--- src/rtl/pc_pkg.sv ---
// +-------------------------------------------------------------------+
// | pc_pkg: shared defaults, state and error encodings for the PC unit |
// | Rev 1.0                                                            |
// +-------------------------------------------------------------------+
`default_nettype none

package pc_pkg;

  localparam int ADDR_W_DEF = 12;
  localparam int DEPTH_DEF  = 8;

  typedef enum logic [0:0] {
    RUN   = 1'b0,
    FAULT = 1'b1
  } state_e;

  localparam logic [1:0] ERR_NONE = 2'b00;
  localparam logic [1:0] ERR_OVF  = 2'b01;
  localparam logic [1:0] ERR_UNF  = 2'b10;
  localparam logic [1:0] ERR_ILL  = 2'b11;

  localparam logic [1:0] SRC_SEQ  = 2'b00;
  localparam logic [1:0] SRC_JMP  = 2'b01;
  localparam logic [1:0] SRC_RET  = 2'b10;
  localparam logic [1:0] SRC_RSV  = 2'b11;

endpackage

`default_nettype wire

--- src/rtl/ret_stack.sv ---
// +-------------------------------------------------------------------+
// | ret_stack: return-address LIFO with occupancy counter              |
// | Rev 1.0                                                            |
// +-------------------------------------------------------------------+
`default_nettype none

module ret_stack
  import pc_pkg::*;
#(
  parameter int ADDR_W = ADDR_W_DEF,
  parameter int DEPTH  = DEPTH_DEF,
  localparam int DW    = $clog2(DEPTH) + 1,
  localparam int IW    = $clog2(DEPTH)
) (
  input  logic              clk,
  input  logic              rst_n,
  input  logic              push_i,
  input  logic              pop_i,
  input  logic [ADDR_W-1:0] push_data_i,
  output logic [ADDR_W-1:0] top_o,
  output logic [DW-1:0]     depth_o
);

  logic [ADDR_W-1:0] mem_q [DEPTH];
  logic [DW-1:0]     depth_q;
  logic [DW-1:0]     depth_d;
  logic [IW-1:0]     w_wr_idx;
  logic [IW-1:0]     w_rd_idx;

  // Caller guarantees push never arrives when full and pop never when empty.
  assign w_wr_idx = IW'(depth_q);
  assign w_rd_idx = IW'(depth_q - DW'(1));

  always_comb begin
    depth_d = depth_q;
    if (push_i) begin
      depth_d = depth_q + DW'(1);
    end else if (pop_i) begin
      depth_d = depth_q - DW'(1);
    end
  end

  always_ff @(posedge clk or negedge rst_n) begin
    if (!rst_n) begin
      depth_q <= '0;
    end else begin
      depth_q <= depth_d;
    end
  end

  always_ff @(posedge clk) begin
    if (push_i) begin
      mem_q[w_wr_idx] <= push_data_i;
    end
  end

  assign top_o   = mem_q[w_rd_idx];
  assign depth_o = depth_q;

endmodule

`default_nettype wire

--- src/rtl/pc_stack_unit.sv ---
// +-------------------------------------------------------------------+
// | pc_stack_unit: program counter with call/return stack and fault FSM|
// | Rev 1.0                                                            |
// +-------------------------------------------------------------------+
`default_nettype none

module pc_stack_unit
  import pc_pkg::*;
#(
  parameter int ADDR_W = ADDR_W_DEF,
  parameter int DEPTH  = DEPTH_DEF,
  localparam int DW    = $clog2(DEPTH) + 1
) (
  input  logic              clk,
  input  logic              rst_n,
  input  logic              en,
  input  logic [1:0]        pc_src,
  input  logic              stack_push,
  input  logic              stack_pop,
  input  logic [ADDR_W-1:0] target,
  output logic [ADDR_W-1:0] pc,
  output logic [DW-1:0]     depth,
  output logic              full,
  output logic              empty,
  output logic              fault,
  output logic [1:0]        err_code
);

  state_e            state_q, state_d;
  logic [ADDR_W-1:0] pc_q, pc_d;
  logic [1:0]        err_q, err_d;
  logic              w_push, w_pop, w_ill;
  logic [ADDR_W-1:0] w_top, w_pc_inc;
  logic [DW-1:0]     w_depth;

  assign w_pc_inc = pc_q + ADDR_W'(1);

  ret_stack #(
    .ADDR_W (ADDR_W),
    .DEPTH  (DEPTH)
  ) u_ret_stack (
    .clk         (clk),
    .rst_n       (rst_n),
    .push_i      (w_push),
    .pop_i       (w_pop),
    .push_data_i (w_pc_inc),
    .top_o       (w_top),
    .depth_o     (w_depth)
  );

  assign full  = (w_depth == DW'(DEPTH));
  assign empty = (w_depth == '0);

  assign w_ill = (pc_src == SRC_RSV)
               || (stack_push && stack_pop)
               || (stack_push && (pc_src != SRC_JMP))
               || (stack_pop  && (pc_src != SRC_RET))
               || ((pc_src == SRC_RET) && !stack_pop);

  // Error priority: illegal, then overflow, then underflow.
  always_comb begin
    state_d = state_q;
    pc_d    = pc_q;
    err_d   = err_q;
    w_push  = 1'b0;
    w_pop   = 1'b0;
    if ((state_q == RUN) && en) begin
      if (w_ill) begin
        state_d = FAULT;
        err_d   = ERR_ILL;
      end else if (stack_push && full) begin
        state_d = FAULT;
        err_d   = ERR_OVF;
      end else if (stack_pop && empty) begin
        state_d = FAULT;
        err_d   = ERR_UNF;
      end else begin
        case (pc_src)
          SRC_SEQ: pc_d = w_pc_inc;
          SRC_JMP: begin
            pc_d   = target;
            w_push = stack_push;
          end
          SRC_RET: begin
            pc_d  = w_top;
            w_pop = 1'b1;
          end
          default: pc_d = pc_q;
        endcase
      end
    end
  end

  always_ff @(posedge clk or negedge rst_n) begin
    if (!rst_n) begin
      state_q <= RUN;
      pc_q    <= '0;
      err_q   <= ERR_NONE;
    end else begin
      state_q <= state_d;
      pc_q    <= pc_d;
      err_q   <= err_d;
    end
  end

  assign pc       = pc_q;
  assign depth    = w_depth;
  assign fault    = (state_q == FAULT);
  assign err_code = err_q;

endmodule

`default_nettype wire

--- config.mk ---
export PLATFORM = ihp-sg13g2
export DESIGN_NAME = pc_stack_unit
export DESIGN_NICKNAME = d
export VERILOG_FILES = /design/src/rtl/pc_pkg.sv /design/src/rtl/ret_stack.sv /design/src/rtl/pc_stack_unit.sv
export SDC_FILE = /design/constraint.sdc
export NUM_CORES = 1
export LEC_CHECK = 0
export ABC_AREA = 1
export ABC_CLOCK_PERIOD_IN_PS = 3400
export BUFFER_PORTS_ARGS = -buffer_cell sg13g2_buf_2
export CELL_PAD_IN_SITES_DETAIL_PLACEMENT = 1
export CELL_PAD_IN_SITES_GLOBAL_PLACEMENT = 1
export CORE_UTILIZATION = 35
export CTS_BUF_LIST = sg13g2_buf_16
export DETAILED_ROUTE_END_ITERATION = 8
export PLACE_DENSITY = 0.65
export SYNTH_ARGS = -nofsm -noshare
export SYNTH_HDL_FRONTEND = slang
export SYNTH_SLANG_ARGS = --single-unit
--- constraint.sdc ---
create_clock -name clk -period 3.4 [get_ports clk]
set_input_delay 0.68 -clock clk [delete_from_list [all_inputs] [get_ports clk]]
set_output_delay 0.68 -clock clk [all_outputs]
set_load 0.03 [all_outputs]
==> flow_metrics.tcl, run 1 <==
set metrics [dict create \
    gp_congestion 0.436 \
    io_buffers 39 \
    cp_slowest_cell "buf_1" \
    violations "fanout limit" \
    start_kind "input pin" \
    synthCells 525 \
    power_frac_comb_pct 18.6 \
    initial_core_util_pct 35.8 \
    critPathRequiredTime_ns 3.56 \
    p_seq_share_pct 39.5 \
    nWellTaps 0 \
    switching_share_pct 25.4 \
    powerDensity_nw_per_um2 501 \
    cts_resized 0 \
    finalSetupViolations 0 \
    post-place-ws_ns 1.06 \
    drtAntennaViolNets 0 \
    worst_path_most_repeated_cell "nand2_2" \
    viasPerCell 5.98 \
    grt_pass1_wl_um 34200 \
    min_period_over_period_pct 60.4 \
    root_buffer "buf_16" \
    yosysMostFrequentCell "dfrbpq_1" \
    postLayoutCoreUtil_pct 46.9 \
    cp_cell_sequence "buf_2, nand2_1, o21ai_1, a21oi_1, nand2_2, nor3_2, nand2_2, nor2_2, nand2_2, buf_1, buf_1, mux2_1" \
    ys_types 28 \
    syn-cell-area_um2 10100 \
    grt-ovfl-total 0 \
    cts_tree "built" \
    worst_hold_slack_ns 0.288 \
    cap_violations 0 \
    critPathCaptureType "flop" \
    wl_metal4_um 435 \
    skew_ns 0.00593 \
    ioPinCount 40 \
    outcome "finished, violations left" \
    max_slew_margin_pct 84.8 \
    tightest_slew_ns 0.380 \
    grt_max_degree 17 \
    top_layer "Metal4" \
    rsz0062_at_grt "false" \
    crit_type "in -> reg" \
    clk_latency_ns 0.28 \
    die_h_um 205 \
    die-area_um2 41900 \
    numCtsBuffers 49 \
    dr.pass1.iters 4 \
    syn_to_final_growth_pct 30.9 \
    drt-initial-drc-count 155 \
    ys_seq_area_share_pct 56.0 \
    synth_seq_cells 115 \
    cts_setup_buffers 0 \
    layout_setup_ws_ns 1.35 \
    antenna_found_initial 0 \
    power_frac_clock_pct 41.9 \
    hold_violations 0 \
    cts_max_level 5 \
    power_switching_mw 1.67 \
    clkTransAtPathRegs_ns 0.02 \
    power.leakage_nw 969 \
    ys_top_cells_by_count "dfrbpq_1 (115), nand2_1 (63), mux2_1 (57), a22oi_1 (56), o21ai_1 (39)" \
    metal3_length_um 9520 \
    synth_flop_cell "dfrbpq_1" \
    rows 44 \
    worstHoldPathType "reg -> reg" \
    ctsHoldBuffers 0 \
    drv_fanout 1 \
    grt_pass1_vias 4780 \
    fin_nets 736 \
    dp_hpwl_um 15800 \
    diodes 0 \
    postSynthAreaPerCell_um2 19.2 \
    drt-total-wl_um 22000 \
    synthTopCellsByArea "dfrbpq_1 (56%), mux2_1 (10%), a22oi_1 (6.0%)" \
    grtUsageTotal_pct 7.25 \
    die_w_um 205 \
    synth.top_cell.area_share_pct 56.0 \
    max_freq_ghz 0.487 \
    drive_above_1_share_pct 14.4 \
    clockBufferDepth 3 \
    critical_path.max_fanout 8 \
    irDropWorstVdd_mv 3.29 \
    core_area_um2 28100 \
    p_int_mw 4.92 \
    p_total_mw 6.60 \
    post_drt_wl_per_cell_um 30.2 \
    ys_warn_count 1 \
    drv_slew 0 \
    yosysTopAreaCell "dfrbpq_1" \
    max_stage_delay_ns 0.22 \
    finalSetupTns_ns 0 \
    arrival_ns 2.22 \
    clkSinkCount 115 \
    vias 4355 \
    wirelength_metal2_um 12000 \
    drc 0 \
    final.min_clock_period_ns 2.05 \
]
-- critical path, delay by kind of cell --
family	cells	cell delay, ns
and+or+nand+nor	6	0.71
muxes	1	0.18
AOI/OAI and AO/OA	2	0.16
buffers and inverters	3	0.47
-- power groups by stage --
| stage | clock (mW) | combinational [mW] | sequential, mW |
|---|---|---|---|
| after floorplan | 0 | 0.712 | 2.65 |
| after global placement | 0 | 1.21 | 2.61 |
| after detailed placement | 0 | 1.22 | 2.62 |
| after CTS | 2.79 | 1.24 | 2.61 |
| after global routing | 2.87 | 1.36 | 2.64 |
| final | 2.76 | 1.23 | 2.61 |
-- per-stage QoR --
step / cells / instance area (um^2)
finish: 728 / 13200
floorplan: 620 / 10800
global placement: 666 / 10900
CTS: 728 / 13200
detailed placement: 666 / 10900
global route: 728 / 13200
-- cells in the final DEF, fill, tap and decap left out, drive strengths merged, types with 4 or more instances in the layout --
master / instances
inv: 40
buf: 134
a22oi: 56
a21oi: 17
mux2: 57
a221oi: 4
nor2b: 6
and2: 6
o21ai: 39
nor2: 26
dfrbpq: 115
xnor2: 7
nand2: 72
nand4: 5
tiehi: 96
nand3: 38
-- state kept, by name (all words and copies together) (netlist names) --
name                 count
err_code                 2
fault                    1
pc                      12
u_ret_stack.depth_o      4
u_ret_stack.mem_q       96
-- cells by family after synthesis --
kind of cell              after synthesis  share of synthesized area, %
xor gates and xnor gates                8                          1.15
AOI/OAI and AO/OA                     119                          12.0
and+or+nand+nor                       159                          13.4
other                                   1                        0.0721
DFF                                   115                          56.0
muxes                                  57                          10.3
buffers and inverters                  66                          7.08
-- path summary, 6_finish.rpt --
path | start | end | slack (ns) | cells past startpoint
worst max-delay path | stack_push | u_ret_stack.mem_q[3][4] | 1.35 | 12
worst min-delay path | u_ret_stack.mem_q[6][11] | u_ret_stack.mem_q[6][11] | 0.29 | 2
worst max register to register | pc[0] | u_ret_stack.mem_q[3][10] | 1.40 | 8
worst min register to register | u_ret_stack.mem_q[6][11] | u_ret_stack.mem_q[6][11] | 0.29 | 2
max in group asynchronous | rst_n | pc[11] | 2.48 | 2
min in group asynchronous | rst_n | pc[7] | 0.60 | 1
-- routing by layer --
layer	up-vias	global-route usage, %
Metal5	-	0
Metal4	0	0
Metal3	60	11.3
Metal2	2061	18.5
Metal1	2234	-
-- layout make-up --
cell class	instances	area (um^2)
Inverter	27	149
Fill cell	1829	14900
Tie cell	96	697
Clock buffer	49	2220
Clock inverter	13	70.8
Timing Repair Buffer	85	688
Multi-Input combinational cell	343	3710
Sequential cell	115	5630
(Power assumes the default switching activity.)
==> run 2: changes to the inputs <==
Settings changed: ABC_AREA 1 to 0, ABC_CLOCK_PERIOD_IN_PS 3400 to 1900.
Clock period 3.4 ns to 1.9 ns, I/O delays scaled along.
==> flow_metrics.tcl, run 2 <==
set metrics [dict create \
    outcome "finished, violations left" \
    violations "fanout limit" \
    max_slew_margin_pct 80.9 \
    synth_flop_cell "dfrbpq_1" \
    postPlaceCellArea_um2 11600 \
    antenna_found_initial 0 \
    irDropWorstVdd_mv 14.5 \
    nWellTaps 0 \
    yosysMostFrequentCell "dfrbpq_1" \
    critPathRequiredTime_ns 2.06 \
    initial_core_util_pct 35.5 \
    fin_nets 775 \
    die-area_um2 42900 \
    clkSinkCount 115 \
    critical_path.max_fanout 8 \
    finalSetupViolations 0 \
    power.leakage_nw 997 \
    drive_above_1_share_pct 15.1 \
    max_freq_ghz 0.624 \
    ys_types 34 \
    layout_setup_ws_ns 0.296 \
    cts_max_level 5 \
    cts_resized 0 \
    final.min_clock_period_ns 1.60 \
    grt-ovfl-total 0 \
    clkTransAtPathRegs_ns 0.02 \
    cts_tree "built" \
    ys_seq_area_share_pct 54.3 \
    vias 4482 \
    grtUsageTotal_pct 7.15 \
    mostFrequentLayoutCell "dfrbpq_1" \
    start_kind "flop" \
    yosysTopAreaCell "dfrbpq_1" \
    io_buffers 39 \
    syn_to_final_growth_pct 33.6 \
    gp_congestion 0.438 \
    ys_top_cells_by_count "dfrbpq_1 (115), o21ai_1 (61), nor2_1 (53), nand2_1 (51), a21oi_1 (50)" \
    worstHoldPathType "reg -> reg" \
    synth_seq_cells 115 \
    multi_input_area_um2 4210 \
    drt-total-wl_um 22200 \
    diodes 0 \
    critPathCaptureType "flop" \
    root_buffer "buf_16" \
    powerDensity_nw_per_um2 625 \
    regMostFlops "u_ret_stack.mem_q" \
    grt_pass1_wl_um 34800 \
    ioPinCount 40 \
    skew_ns 0.00363 \
    die_h_um 207 \
    drc 0 \
    syn-cell-area_um2 10400 \
    clk_latency_ns 0.28 \
    ys_warn_count 1 \
    dp_hpwl_um 16400 \
    finalSetupTns_ns 0 \
    metal3_length_um 9380 \
    synthCells 543 \
    ff_latch_area_um2 5630 \
    wirelength_metal2_um 12600 \
    grt_max_degree 17 \
    cap_violations 0 \
    viasPerCell 5.84 \
    synthTopCellsByArea "dfrbpq_1 (54%), mux2_1 (6.6%), mux4_1 (5.5%)" \
    drv_fanout 1 \
    numCtsBuffers 49 \
    post_drt_wl_per_cell_um 28.9 \
    drv_slew 0 \
    die_w_um 207 \
    design_area_um2 13900 \
    fillerInstances 1890 \
    layout_common_cells "dfrbpq_1 (115), tiehi (96), o21ai_1 (61)" \
    drt-initial-drc-count 168 \
    rsz0062_at_grt "false" \
    ctsHoldBuffers 0 \
    grt_pass1_vias 4973 \
    cts_setup_buffers 0 \
    postSynthAreaPerCell_um2 19.1 \
    rows 45 \
    tightest_slew_ns 0.478 \
    drtAntennaViolNets 0 \
    core_area_um2 29200 \
    crit_type "reg -> reg" \
    top_layer "Metal4" \
    postLayoutCoreUtil_pct 47.4 \
    synth.top_cell.area_share_pct 54.3 \
    wl_metal4_um 167 \
    post-place-ws_ns 0.0786 \
    min_period_over_period_pct 84.4 \
    hold_violations 0 \
    largest_register_ffs 96 \
    clockBufferDepth 3 \
    arrival_ns 1.77 \
    dr.pass1.iters 4 \
]
-- run 2: cell types whose count changed after synthesis, moves of 19 or more --
cell and change:
mux2_1 -19, o21ai_1 +22, nand3_1 -32, a22oi_1 -37
nor2_1 +31, a21oi_1 +33, buf_2 +20
-- run 2: worst max-delay path, stage by stage (launching register included) --
cell	delay [ns]
dfrbpq_1	0.27
buf_1	0.26
buf_1	0.26
mux4_1	0.19
mux2_1	0.16
a21oi_1	0.13
o21ai_1	0.08
mux2_1	0.12
-- run 2: path summary, 6_finish.rpt --
check                                         from                 endpoint  slack (ns)  depth (start not counted)
max                         u_ret_stack.depth_o[1]                    pc[5]        0.30                          7
min                        u_ret_stack.mem_q[0][9]  u_ret_stack.mem_q[0][9]        0.28                          2
max reg2reg                 u_ret_stack.depth_o[1]                    pc[5]        0.30                          7
min reg2reg                u_ret_stack.mem_q[0][9]  u_ret_stack.mem_q[0][9]        0.28                          2
max in group asynchronous                    rst_n                    pc[6]        1.24                          2
min in group asynchronous                    rst_n                   pc[11]        0.34                          1
-- run 2: cells by family (layout without fill, tap and decap cells) --
kind of cell / Yosys count / after routing / synth area share (%)
AND/OR/NAND/NOR: 157 / 157 / 12.6
AO/OA/AOI/OAI: 144 / 144 / 13.6
flip-flops: 115 / 115 / 54.3
buffers and inverters: 57 / 186 / 5.07
multiplexers: 53 / 53 / 12.2
XOR/XNOR: 16 / 16 / 2.24
other: 1 / 96 / 0.0699
-- run 2: final cells by class --
| cell class | instances | share of cell area (%) |
|---|---|---|
| flip-flops and latches | 115 | 40.6 |
| multi-input cells | 370 | 30.4 |
| repair buffers | 113 | 6.99 |
| inverters | 11 | 0.432 |
| clock buffers | 49 | 16.0 |
| tie cells | 96 | 5.03 |
| clock inverters | 13 | 0.510 |
-- run 2: layer usage --
metal / vias to the layer above / GRT usage [%]
Metal4: 0 / 0
Metal2: 2092 / 18.3
Metal5: - / 0
Metal3: 38 / 11.1
Metal1: 2352 / -
-- run 2: where the power goes --
part | switching, mW | total, mW | internal, mW
Sequential | 0.0254 | 3.34 | 3.32
Clock | 1.20 | 4.95 | 3.75
Combinational | 0.229 | 0.373 | 0.144
-- run 2: through the flow --
| stage | hold WS, ns | instances | power (mW) |
|---|---|---|---|
| after floorplan | 0.262 | 638 | 3.62 |
| after global placement | 0.273 | 705 | 3.73 |
| after detailed placement | 0.278 | 705 | 3.73 |
| after CTS | 0.278 | 767 | 8.71 |
| after global routing | 0.292 | 767 | 8.88 |
| final | 0.282 | 767 | 8.67 |
==> run 3: changes to the inputs <==
Settings changed: ABC_CLOCK_PERIOD_IN_PS 1900 to 1300, PLACE_DENSITY 0.65 to 0.67.
Clock period 1.9 ns to 1.3 ns, I/O delays scaled along.
==> flow_metrics.tcl, run 3 (synthesized netlist as in run 2, its figures left out) <==
set metrics [dict create \
    outcome "finished, violations left" \
    violations "fanout limit, setup timing" \
    drt-initial-drc-count 280 \
    layout_setup_ws_ns -0.0284 \
    dp_hpwl_um 17500 \
    min_period_over_period_pct 102 \
    grt_max_degree 17 \
    max_slew_margin_pct 90.2 \
    critPathRequiredTime_ns 1.45 \
    largest_register_ffs 96 \
    clkSinkCount 115 \
    instances_no_fill 847 \
    ioPinCount 40 \
    vias 5040 \
    rows 45 \
    post-place-ws_ns -0.135 \
    max_freq_ghz 0.753 \
    power_frac_clock_pct 56.8 \
    viasPerCell 5.95 \
    post_drt_wl_per_cell_um 31.3 \
    drv_slew 0 \
    gp_congestion 0.443 \
    grt_pass1_wl_um 37700 \
    drv_fanout 1 \
    worst_hold_slack_ns 0.194 \
    grtUsageTotal_pct 7.86 \
    p_seq_share_pct 38.0 \
    irDropWorstVdd_mv 12.6 \
    nWellTaps 0 \
    ff_latch_area_um2 5640 \
    worstHoldPathType "in -> async" \
    diodes 0 \
    cp_slowest_cell "dfrbpq_2" \
    power_switching_mw 2.22 \
    postPlaceCellArea_um2 12400 \
    cp_cell_sequence "nand2b_2, nor4_2, buf_2, nor2b_2, nand3b_1, buf_8, buf_1, buf_8, nand2_1, o21ai_1" \
    design_area_um2 15600 \
    power_frac_comb_pct 5.2 \
    cts_max_level 5 \
    multi_input_area_um2 4430 \
    die-area_um2 42900 \
    syn_to_final_growth_pct 49.9 \
    critPathCaptureType "flop" \
    worst_path_most_repeated_cell "buf_8" \
    regMostFlops "u_ret_stack.mem_q" \
    start_kind "flop" \
    crit_type "reg -> reg" \
    antenna_found_initial 0 \
    finalSetupViolations 1 \
    max_stage_delay_ns 0.18 \
    die_w_um 207 \
    arrival_ns 1.48 \
    switching_share_pct 17.3 \
    core_area_um2 29200 \
    powerDensity_nw_per_um2 825 \
    mostFrequentLayoutCell "dfrbpq_1" \
    finalSetupTns_ns -0.0284 \
    tightest_slew_ns 0.245 \
    fin_nets 855 \
    clockBufferDepth 3 \
    hold_violations 0 \
    clkTransAtPathRegs_ns 0.02 \
    layout_common_cells "dfrbpq_1 (110), tiehi (96), buf_1 (86)" \
    placed_cells 750 \
    p_int_mw 10.6 \
    cap_violations 0 \
    final.min_clock_period_ns 1.33 \
    numCtsBuffers 49 \
    fillerInstances 1831 \
    initial_core_util_pct 35.5 \
    power.leakage_nw 913 \
    drtAntennaViolNets 0 \
    skew_ns 0.00835 \
    io_buffers 39 \
    rsz0062_at_grt "true" \
    grt_pass1_vias 5130 \
    grt-ovfl-total 0 \
    root_buffer "buf_16" \
    clk_latency_ns 0.29 \
    cts_tree "built" \
    drc 0 \
    drt-total-wl_um 26500 \
    dr.pass1.iters 4 \
    drive_above_1_share_pct 26.6 \
    critical_path.max_fanout 7 \
    die_h_um 207 \
]
## run 3: cell count changes in the layout (fill, tap and decap cells not counted), moves of 5 or more
cell,before,now
a21oi_1,50,32
a21oi_2,1,19
buf_1,58,86
buf_16,49,58
buf_4,1,14
buf_8,3,30
dfrbpq_1,115,110
dfrbpq_2,0,5
nand2_1,51,45
nand2_2,2,8
nor2_1,53,30
nor2_2,2,25
## run 3: worst paths after layout
check / slack [ns] / end / cells after the start / from
worst max register to register: -0.03 / u_ret_stack.mem_q[1][4] / 10 / fault
worst min register to register: 0.28 / u_ret_stack.mem_q[1][11] / 2 / u_ret_stack.mem_q[1][11]
max in group asynchronous: 0.83 / err_code[1] / 2 / rst_n
min in group clk: 0.24 / pc[10] / 3 / target[10]
worst max-delay path: -0.03 / u_ret_stack.mem_q[1][4] / 10 / fault
worst min-delay path: 0.19 / pc[10] / 1 / rst_n
## run 3: layout make-up
| type | count | area share [%] |
|---|---|---|
| Sequential cell | 115 | 36.3 |
| Clock buffer | 49 | 14.3 |
| Multi-Input combinational cell | 370 | 28.5 |
| Clock inverter | 13 | 0.455 |
| Inverter | 11 | 0.385 |
| Timing Repair Buffer | 193 | 15.6 |
| Tie cell | 96 | 4.48 |
## run 3: timing repair
item,in CTS,in global routing
setup buffers,4,34
hold buffers,0,0
endpoints found under the setup margin,60,92
pin swaps,2,18
cloned,0,0
gates resized for setup,7,86
## run 3: worst max-delay path: cells and delay by family (launching register included)
kind	cells	cell delay [ns]
AOI/OAI and AO/OA	1	0.06
buffers and inverters	4	0.41
DFF	1	0.18
and+or+nand+nor	5	0.54
## run 3: power by group through the flow
stage | Clock (mW) | Sequential, mW | Combinational [mW]
after floorplan | 0 | 4.95 | 0.344
after global placement | 0 | 4.91 | 0.607
after detailed placement | 0 | 4.91 | 0.611
after CTS | 7.33 | 4.88 | 0.622
after global routing | 7.53 | 4.89 | 0.723
final | 7.29 | 4.88 | 0.670
## run 3: metrics by stage
stage          power [mW]  utilization (%)
2_1_floorplan        5.29                -
3_3_place_gp         5.51             42.3
3_5_place_dp         5.52             42.3
4_1_cts              12.8             50.4
5_1_grt              13.1             53.2
6_report             12.8             53.2
## run 3: metal layers
metal / up-vias / wire, um / track usage [%]
Metal1: 2528 / - / -
Metal2: 2383 / 15200 / 21.1
Metal3: 129 / 10100 / 11.2
Metal4: 0 / 1190 / 0.176
Metal5: - / 0 / 0
